===== config.mk =====
export PLATFORM = ihp-sg13g2
export DESIGN_NAME = slurm16_memory_arbiter_flat
export DESIGN_NICKNAME = d
export VERILOG_FILES = /design/src/rtl/slurm16_memory_arbiter_pkg.sv /design/src/rtl/slurm16_memory_arbiter_if.sv /design/src/rtl/slurm16_memory_arbiter_rr_picker.sv /design/src/rtl/slurm16_memory_arbiter.sv /design/src/flat_wrapper.sv
export SDC_FILE = /design/constraint.sdc
export NUM_CORES = 1
export LEC_CHECK = 0
export ABC_AREA = 1
export BUFFER_PORTS_ARGS = -buffer_cell sg13g2_buf_2
export CAP_MARGIN = 20
export CORE_ASPECT_RATIO = 2
export CORE_MARGIN = 24
export CORE_UTILIZATION = 48
export CTS_CLUSTER_SIZE = 5
export DETAILED_ROUTE_END_ITERATION = 7
export GPL_TIMING_DRIVEN = 0
export HOLD_SLACK_MARGIN = 0.12
export MAX_ROUTING_LAYER = Metal4
export PLACE_DENSITY = 0.76
export SYNTH_ARGS = -nofsm -noshare
export SYNTH_HDL_FRONTEND = slang
export SYNTH_SLANG_ARGS = --single-unit

===== constraint.sdc =====
create_clock -name CLK -period 1.4 [get_ports CLK]
set_input_delay 0.21 -clock CLK [delete_from_list [all_inputs] [get_ports CLK]]
set_output_delay 0.21 -clock CLK [all_outputs]
set_load 0.02 [all_outputs]

===== src/rtl/slurm16_memory_arbiter_pkg.sv =====
// Shared definitions for the SLURM16 memory arbiter: FSM encodings,
// default master roles and the read data returned on an aborted transaction.
package slurm16_mem_pkg;

  typedef logic [1:0] arb_state_t;

  localparam arb_state_t ARB_IDLE  = 2'd0;
  localparam arb_state_t ARB_ISSUE = 2'd1;
  localparam arb_state_t ARB_DONE  = 2'd2;

  localparam int unsigned MASTER_IFETCH = 0;
  localparam int unsigned MASTER_DATA   = 1;
  localparam int unsigned MASTER_DMA    = 2;

  localparam logic [15:0] ERR_RDATA = 16'hFFFF;

  // One-hot expansion of a master index (up to four masters).
  function automatic logic [3:0] master_onehot(input logic [1:0] idx);
    return 4'b0001 << idx;
  endfunction

endpackage


===== src/rtl/slurm16_memory_arbiter_if.sv =====
// Bus bundle between the requesters, the arbiter and external memory.
// slave : the arbiter's view (serves requesters, drives the memory port).
// master: the environment's view (requesters and memory model).
interface slurm16_memory_arbiter_if #(
  parameter int unsigned NUM_MASTERS  = 3,
  parameter int unsigned ADDRESS_BITS = 16,
  parameter int unsigned BITS         = 16
);

  logic [NUM_MASTERS-1:0]              m_req;
  logic [NUM_MASTERS-1:0]              m_lock;
  logic [NUM_MASTERS-1:0]              m_wr;
  logic [NUM_MASTERS*ADDRESS_BITS-1:0] m_addr;
  logic [NUM_MASTERS*BITS-1:0]         m_wdata;
  logic [NUM_MASTERS*2-1:0]            m_wr_mask;
  logic [NUM_MASTERS-1:0]              m_ack;
  logic [NUM_MASTERS-1:0]              m_err;
  logic [BITS-1:0]                     m_rdata;

  logic [ADDRESS_BITS-1:0]             mem_address;
  logic [BITS-1:0]                     mem_out;
  logic                                mem_wr;
  logic [1:0]                          mem_wr_mask;
  logic                                mem_valid;
  logic [BITS-1:0]                     mem_in;
  logic                                mem_success;

  modport slave (
    input  m_req, m_lock, m_wr, m_addr, m_wdata, m_wr_mask, mem_in, mem_success,
    output m_ack, m_err, m_rdata, mem_address, mem_out, mem_wr, mem_wr_mask, mem_valid
  );

  modport master (
    output m_req, m_lock, m_wr, m_addr, m_wdata, m_wr_mask, mem_in, mem_success,
    input  m_ack, m_err, m_rdata, mem_address, mem_out, mem_wr, mem_wr_mask, mem_valid
  );

endinterface


===== src/rtl/slurm16_memory_arbiter_rr_picker.sv =====
// Combinational round-robin picker: first requesting index after rr_ptr,
// searching cyclically.
module slurm16_rr_picker
  import slurm16_mem_pkg::*;
#(
  parameter int unsigned NUM_MASTERS = 3
) (
  input  logic [NUM_MASTERS-1:0] req_i,
  input  logic [1:0]             rr_ptr_i,
  output logic [1:0]             winner_o,
  output logic                   any_req_o
);

  int unsigned idx;
  logic        found;

  // Scan rr_ptr+1 .. rr_ptr+NUM_MASTERS modulo NUM_MASTERS, keep the first hit.
  always_comb begin
    winner_o  = '0;
    any_req_o = |req_i;
    found     = 1'b0;
    idx       = 0;
    for (int unsigned k = 1; k <= NUM_MASTERS; k++) begin
      idx = 32'(rr_ptr_i) + k;
      if (idx >= NUM_MASTERS) idx = idx - NUM_MASTERS;
      if (!found && req_i[idx]) begin
        found    = 1'b1;
        winner_o = idx[1:0];
      end
    end
  end

endmodule


===== src/rtl/slurm16_memory_arbiter.sv =====
// SLURM16 memory arbiter: serialises one transaction at a time onto the
// external memory port, round-robin between requesters, with a bounded
// burst lock and a per-transaction timeout.
module slurm16_memory_arbiter
  import slurm16_mem_pkg::*;
#(
  parameter int unsigned NUM_MASTERS    = 3,
  parameter int unsigned ADDRESS_BITS   = 16,
  parameter int unsigned BITS           = 16,
  parameter int unsigned LOCK_MAX       = 4,
  parameter int unsigned TIMEOUT_CYCLES = 255
) (
  input  logic                     CLK,
  input  logic                     RSTb,
  slurm16_memory_arbiter_if.slave  bus,
  output logic [1:0]               grant_owner,
  output logic [7:0]               timeout_count
);

  arb_state_t              state_q, state_d;
  logic [1:0]              g_q, g_d;
  logic [1:0]              rr_ptr_q, rr_ptr_d;
  logic [7:0]              lock_cnt_q, lock_cnt_d;
  logic                    lock_pend_q, lock_pend_d;
  logic [7:0]              to_cnt_q, to_cnt_d;
  logic [7:0]              to_total_q, to_total_d;
  logic [ADDRESS_BITS-1:0] addr_q, addr_d;
  logic [BITS-1:0]         wdata_q, wdata_d;
  logic                    wr_q, wr_d;
  logic [1:0]              mask_q, mask_d;
  logic                    valid_q, valid_d;
  logic [NUM_MASTERS-1:0]  ack_q, ack_d;
  logic [NUM_MASTERS-1:0]  err_q, err_d;
  logic [BITS-1:0]         rdata_q, rdata_d;

  logic [NUM_MASTERS-1:0]  pick_req;
  logic [1:0]              pick_win;
  logic                    pick_any;
  logic                    grant;
  logic                    grant_locked;
  logic [1:0]              grant_idx;

  // In DONE the acked master's request is still its old one, so mask it out.
  always_comb begin
    pick_req = bus.m_req;
    if (state_q == ARB_DONE) pick_req = bus.m_req & ~NUM_MASTERS'(master_onehot(g_q));
  end

  slurm16_rr_picker #(.NUM_MASTERS(NUM_MASTERS)) u_picker (
    .req_i     (pick_req),
    .rr_ptr_i  (rr_ptr_q),
    .winner_o  (pick_win),
    .any_req_o (pick_any)
  );

  // Next-state logic: arbitration in IDLE/DONE, completion/timeout in ISSUE.
  always_comb begin
    state_d      = state_q;
    g_d          = g_q;
    rr_ptr_d     = rr_ptr_q;
    lock_cnt_d   = lock_cnt_q;
    lock_pend_d  = lock_pend_q;
    to_cnt_d     = to_cnt_q;
    to_total_d   = to_total_q;
    addr_d       = addr_q;
    wdata_d      = wdata_q;
    wr_d         = wr_q;
    mask_d       = mask_q;
    valid_d      = valid_q;
    ack_d        = '0;
    err_d        = '0;
    rdata_d      = rdata_q;
    grant        = 1'b0;
    grant_locked = 1'b0;
    grant_idx    = pick_win;

    case (state_q)
      ARB_IDLE: begin
        // A pending lock is honoured only in the first cycle after DONE.
        if (lock_pend_q) begin
          lock_pend_d = 1'b0;
          if (bus.m_req[g_q]) begin
            grant        = 1'b1;
            grant_locked = 1'b1;
            grant_idx    = g_q;
          end
        end
        if (!grant && pick_any) begin
          grant     = 1'b1;
          grant_idx = pick_win;
        end
      end

      ARB_ISSUE: begin
        if (bus.mem_success) begin
          state_d     = ARB_DONE;
          valid_d     = 1'b0;
          ack_d[g_q]  = 1'b1;
          rdata_d     = bus.mem_in;
        end else if (to_cnt_q == 8'(TIMEOUT_CYCLES - 1)) begin
          state_d     = ARB_DONE;
          valid_d     = 1'b0;
          ack_d[g_q]  = 1'b1;
          err_d[g_q]  = 1'b1;
          rdata_d     = BITS'(ERR_RDATA);
          if (to_total_q != 8'hFF) to_total_d = to_total_q + 8'd1;
        end else begin
          to_cnt_d = to_cnt_q + 8'd1;
        end
      end

      ARB_DONE: begin
        state_d = ARB_IDLE;
        if (bus.m_lock[g_q] && (lock_cnt_q < 8'(LOCK_MAX - 1))) begin
          lock_pend_d = 1'b1;
        end else if (pick_any) begin
          grant     = 1'b1;
          grant_idx = pick_win;
        end
      end

      default: state_d = ARB_IDLE;
    endcase

    if (grant) begin
      state_d  = ARB_ISSUE;
      g_d      = grant_idx;
      addr_d   = bus.m_addr[grant_idx*ADDRESS_BITS +: ADDRESS_BITS];
      wdata_d  = bus.m_wdata[grant_idx*BITS +: BITS];
      wr_d     = bus.m_wr[grant_idx];
      mask_d   = bus.m_wr_mask[grant_idx*2 +: 2];
      valid_d  = 1'b1;
      to_cnt_d = '0;
      if (grant_locked) begin
        lock_cnt_d = lock_cnt_q + 8'd1;
      end else begin
        lock_cnt_d = '0;
        rr_ptr_d   = grant_idx;
      end
    end
  end

  // State and output registers with synchronous reset.
  always_ff @(posedge CLK) begin
    if (RSTb) begin
      state_q     <= ARB_IDLE;
      g_q         <= '0;
      rr_ptr_q    <= 2'(NUM_MASTERS - 1);
      lock_cnt_q  <= '0;
      lock_pend_q <= 1'b0;
      to_cnt_q    <= '0;
      to_total_q  <= '0;
      addr_q      <= '0;
      wdata_q     <= '0;
      wr_q        <= 1'b0;
      mask_q      <= '0;
      valid_q     <= 1'b0;
      ack_q       <= '0;
      err_q       <= '0;
      rdata_q     <= '0;
    end else begin
      state_q     <= state_d;
      g_q         <= g_d;
      rr_ptr_q    <= rr_ptr_d;
      lock_cnt_q  <= lock_cnt_d;
      lock_pend_q <= lock_pend_d;
      to_cnt_q    <= to_cnt_d;
      to_total_q  <= to_total_d;
      addr_q      <= addr_d;
      wdata_q     <= wdata_d;
      wr_q        <= wr_d;
      mask_q      <= mask_d;
      valid_q     <= valid_d;
      ack_q       <= ack_d;
      err_q       <= err_d;
      rdata_q     <= rdata_d;
    end
  end

  assign bus.m_ack       = ack_q;
  assign bus.m_err       = err_q;
  assign bus.m_rdata     = rdata_q;
  assign bus.mem_address = addr_q;
  assign bus.mem_out     = wdata_q;
  assign bus.mem_wr      = wr_q;
  assign bus.mem_wr_mask = mask_q;
  assign bus.mem_valid   = valid_q;
  assign grant_owner     = g_q;
  assign timeout_count   = to_total_q;

endmodule


===== src/flat_wrapper.sv =====
// flat-port wrapper written by rule: the top's interface ports become plain ports
module slurm16_memory_arbiter_flat import slurm16_mem_pkg::*;
#(
  parameter int unsigned NUM_MASTERS    = 3,
  parameter int unsigned ADDRESS_BITS   = 16,
  parameter int unsigned BITS           = 16,
  parameter int unsigned LOCK_MAX       = 4,
  parameter int unsigned TIMEOUT_CYCLES = 255
)
  (CLK, RSTb, grant_owner, timeout_count, bus_m_req, bus_m_lock, bus_m_wr, bus_m_addr, bus_m_wdata, bus_m_wr_mask, bus_mem_in, bus_mem_success, bus_m_ack, bus_m_err, bus_m_rdata, bus_mem_address, bus_mem_out, bus_mem_wr, bus_mem_wr_mask, bus_mem_valid);
  slurm16_memory_arbiter_if #(.NUM_MASTERS(NUM_MASTERS), .ADDRESS_BITS(ADDRESS_BITS), .BITS(BITS)) bus_i ();
  input  logic CLK;
  input  logic RSTb;
  output logic [1:0] grant_owner;
  output logic [7:0] timeout_count;
  input wire logic [$bits(bus_i.m_req)-1:0] bus_m_req;
  input wire logic [$bits(bus_i.m_lock)-1:0] bus_m_lock;
  input wire logic [$bits(bus_i.m_wr)-1:0] bus_m_wr;
  input wire logic [$bits(bus_i.m_addr)-1:0] bus_m_addr;
  input wire logic [$bits(bus_i.m_wdata)-1:0] bus_m_wdata;
  input wire logic [$bits(bus_i.m_wr_mask)-1:0] bus_m_wr_mask;
  input wire logic [$bits(bus_i.mem_in)-1:0] bus_mem_in;
  input wire logic [$bits(bus_i.mem_success)-1:0] bus_mem_success;
  output wire logic [$bits(bus_i.m_ack)-1:0] bus_m_ack;
  output wire logic [$bits(bus_i.m_err)-1:0] bus_m_err;
  output wire logic [$bits(bus_i.m_rdata)-1:0] bus_m_rdata;
  output wire logic [$bits(bus_i.mem_address)-1:0] bus_mem_address;
  output wire logic [$bits(bus_i.mem_out)-1:0] bus_mem_out;
  output wire logic [$bits(bus_i.mem_wr)-1:0] bus_mem_wr;
  output wire logic [$bits(bus_i.mem_wr_mask)-1:0] bus_mem_wr_mask;
  output wire logic [$bits(bus_i.mem_valid)-1:0] bus_mem_valid;
  assign bus_i.m_req = bus_m_req;
  assign bus_i.m_lock = bus_m_lock;
  assign bus_i.m_wr = bus_m_wr;
  assign bus_i.m_addr = bus_m_addr;
  assign bus_i.m_wdata = bus_m_wdata;
  assign bus_i.m_wr_mask = bus_m_wr_mask;
  assign bus_i.mem_in = bus_mem_in;
  assign bus_i.mem_success = bus_mem_success;
  assign bus_m_ack = bus_i.m_ack;
  assign bus_m_err = bus_i.m_err;
  assign bus_m_rdata = bus_i.m_rdata;
  assign bus_mem_address = bus_i.mem_address;
  assign bus_mem_out = bus_i.mem_out;
  assign bus_mem_wr = bus_i.mem_wr;
  assign bus_mem_wr_mask = bus_i.mem_wr_mask;
  assign bus_mem_valid = bus_i.mem_valid;
  slurm16_memory_arbiter #(.NUM_MASTERS(NUM_MASTERS), .ADDRESS_BITS(ADDRESS_BITS), .BITS(BITS), .LOCK_MAX(LOCK_MAX), .TIMEOUT_CYCLES(TIMEOUT_CYCLES)) u_core (.CLK(CLK), .RSTb(RSTb), .bus(bus_i), .grant_owner(grant_owner), .timeout_count(timeout_count));
endmodule

==> results.ini <==
[status]
outcome = finished with violations
violations = max-fanout violations, negative setup slack

[drt]
vias_per_cell = 5.61
drc_errors = 0
metal4_wirelength_um = 2800
drt-metal2-wl_um = 16600
dr.first_iter.drc_count = 574
wl_metal3_um = 12900
wl_per_cell_um = 27.7
postRouteAntennaNets = 0
totalWireLength_um = 32300
firstDrtPassIters = 5
vias = 6555

[placement]
placed_cells = 1032
place_congestion = 0.775
portBuffers = 197
dp_slack_ps = -826
hpwl_um = 21700
placed_area_um2 = 12500

[critical_path]
crit_path_max_incr_delay_ps = 200
required_ps = 1570
crit_arrival_ps = 1920
path_class = reg -> reg
cp-start-kind = flip-flop
endpoint_kind = flip-flop
worstPathCellList = buf_1 -> nor2_2 -> nand2_1 -> nand3_1 -> buf_1 -> buf_1 -> buf_1 -> buf_1 -> buf_1 -> buf_1 -> buf_1 -> buf_1 -> buf_1 -> buf_1 -> buf_2 -> buf_2 -> buf_1 -> nand3_1 -> a21oi_1
crit_slowest_cell = dfrbpq_2
cpMostUsedCell = buf_1
cp_max_fo = 4

[floorplan]
start_util = 0.496
ios = 198
row_count = 52
core-area_um2 = 19800
fp.dieArea_um2 = 37300
die_x_um = 149
die_h_um = 250
taps = 0

[clocking]
cts_tree = built
cts_buffers = 17
clkTransAtPathRegs_ps = 30
cts.path.max_buffers = 2
clock_latency_ps = 300
htreeDepth = 4
clock-sinks = 89
ctsRootBufferMaster = buf_8

[global_routing]
antenna_found_initial = 0
grt_pass1_wl_um = 44100
grt-ovfl-total = 0
grtUsageTotal = 0.152
grt_pass1_vias = 6094
grt_max_degree = 17

[pwr]
vdd_drop_max_mv = 7.73
p_total_mw = 11.1
leakage_nw = 413
power.density_nw_per_um2 = 708

[timing]
worst_pin_slew_ps = 244
fin_ws_ps = -353
grt_setup_unrepaired = true
drv_fanout = 1
setup_viol = 62
min_period_ps = 1750
maxClockFrequency_mhz = 571
hold_viol = 0
finalCritPeriodShare = 1.25
skew_ps = 4.73
relSlewSlack = 0.903
holdWs_ps = 166
drv_slew = 0

[final_layout]
stdcell_count = 1169
finish.instance_area_um2 = 15600
nets = 1287
antenna_cells = 0
syn2layout_area_growth_pct = 59.1
drive_above_1_share = 0.372

[logic_synthesis]
yosysTopAreaCell = dfrbpq_1
synth_area_per_cell_um2 = 13.8
synth.top_cell.area_share = 0.444
synth.area.top_cells = dfrbpq_1 44%, nand2_1 15%, nor2_1 5.6%, nand3_1 5.4%, nor3_1 5.0%
ys.warnings.count = 1
syn_inst = 710
ys_top_cells_by_count = 203 x nand2_1, 89 x dfrbpq_1, 76 x nor2_1, 61 x inv_1, 58 x nand3_1
ys_seq_elements = 89
synth_area_um2 = 9820
synthFlopType = dfrbpq_1
ys_seq_area_frac = 0.444
post-synth-top-count-cell = nand2_1
synth_cell_types = 30

[flow_run]
cap_viol_max_count = 0

[worst_hold_path]
hold_path.class = in -> reg

-- worst max-delay path, delay by kind of cell (launching register included) --
| family | cells | cell delay (ps) |
|---|---|---|
| buffers and inverters | 14 | 990 |
| and+or+nand+nor | 4 | 370 |
| DFF | 1 | 200 |
| AOI/OAI and AO/OA | 1 | 80 |
-- worst paths after layout --
check / from / endpoint / slack [ps] / cells after the start
worst max-delay path: u_core.grant_owner[1] / u_core.lock_pend_q / -350 / 19
worst min-delay path: bus_m_addr[46] / u_core.bus.mem_address[14] / 170 / 5
worst max register to register: u_core.grant_owner[1] / u_core.lock_pend_q / -350 / 19
worst min register to register: u_core.bus.mem_out[1] / u_core.bus.mem_out[1] / 290 / 2
-- stage by stage --
| step | setup TNS [ps] | util |
|---|---|---|
| final | -14290 | 0.789 |
| after global routing | -21720 | 0.789 |
| after CTS | -8510 | 0.762 |
| after floorplan | 0 | - |
| after global placement | -7770 | 0.618 |
| after detailed placement | -34120 | 0.632 |
-- layer usage --
| layer | GRT usage | share of wire |
|---|---|---|
| Metal5 | - | 0 |
| Metal4 | 0.00541 | 0.087 |
| Metal3 | 0.153 | 0.40 |
| Metal2 | 0.297 | 0.51 |
-- cells by family (layout without fill, tap and decap cells) --
kind of cell,count (synthesis),after routing,synth area share
xor gates and xnor gates,4,4,0.00591
buffers and inverters,106,477,0.107
other,1,89,0.000739
DFF,89,89,0.444
AOI/OAI and AO/OA,39,39,0.0462
and+or+nand+nor,471,471,0.397
-- power by group --
group	switching, mW	internal, mW
combinational	2.02	2.32
sequential	0.143	3.94
clock	0.858	1.78
total	3.02	8.05
-- cell type report --
type                            count  area, um^2
Buffer                             34         709
Sequential cell                    89        4380
Tie cell                           89         646
Clock inverter                      7        38.1
Multi-Input combinational cell    514        4670
Clock buffer                       24         800
Inverter                           68         423
Fill cell                         794        4190
Timing Repair Buffer              344        3960
-- what timing repair did --
| item | in CTS | in global routing |
|---|---|---|
| hold buffers | 17 | 0 |
| hold endpoints to repair | 19 | 0 |
| gates resized for setup | 147 | 70 |
| setup buffers | 82 | 24 |
| endpoints found under the setup margin | 67 | 73 |
| pin swaps | 40 | 35 |
-- sequential cells by signal, indices dropped and copies added, names as in the netlist --
register,count
u_core.bus.m_rdata,16
u_core.bus.mem_wr_mask,2
u_core.state_q,2
u_core.lock_cnt_q,8
u_core.bus.mem_wr,1
u_core.bus.mem_address,16
u_core.bus.m_ack,3
u_core.timeout_count,8
u_core.bus.mem_out,16
u_core.lock_pend_q,1
u_core.bus.mem_valid,1
u_core.grant_owner,2
u_core.bus.m_err,3
u_core.to_cnt_q,8
u_core.rr_ptr_q,2
-- cell usage in the layout (no fill, tap or decap), drive strengths merged --
cell | Yosys | layout
buf | 38 | 385
nand2 | 215 | 215
nor2 | 118 | 118
tiehi | 1 | 89
dfrbpq | 89 | 89
inv | 68 | 75
nand3 | 58 | 58
nor3 | 55 | 55
a221oi | 17 | 17
dlygate4sd3 | 0 | 17
nor2b | 14 | 14
o21ai | 11 | 11
a21oi | 10 | 10
xnor2 | 4 | 4
nor4 | 4 | 4
nand4 | 3 | 3
and2 | 2 | 2
nand2b | 1 | 1
and3 | 1 | 1
a22oi | 1 | 1
No activity file was read; power rests on OpenSTA's default activity.
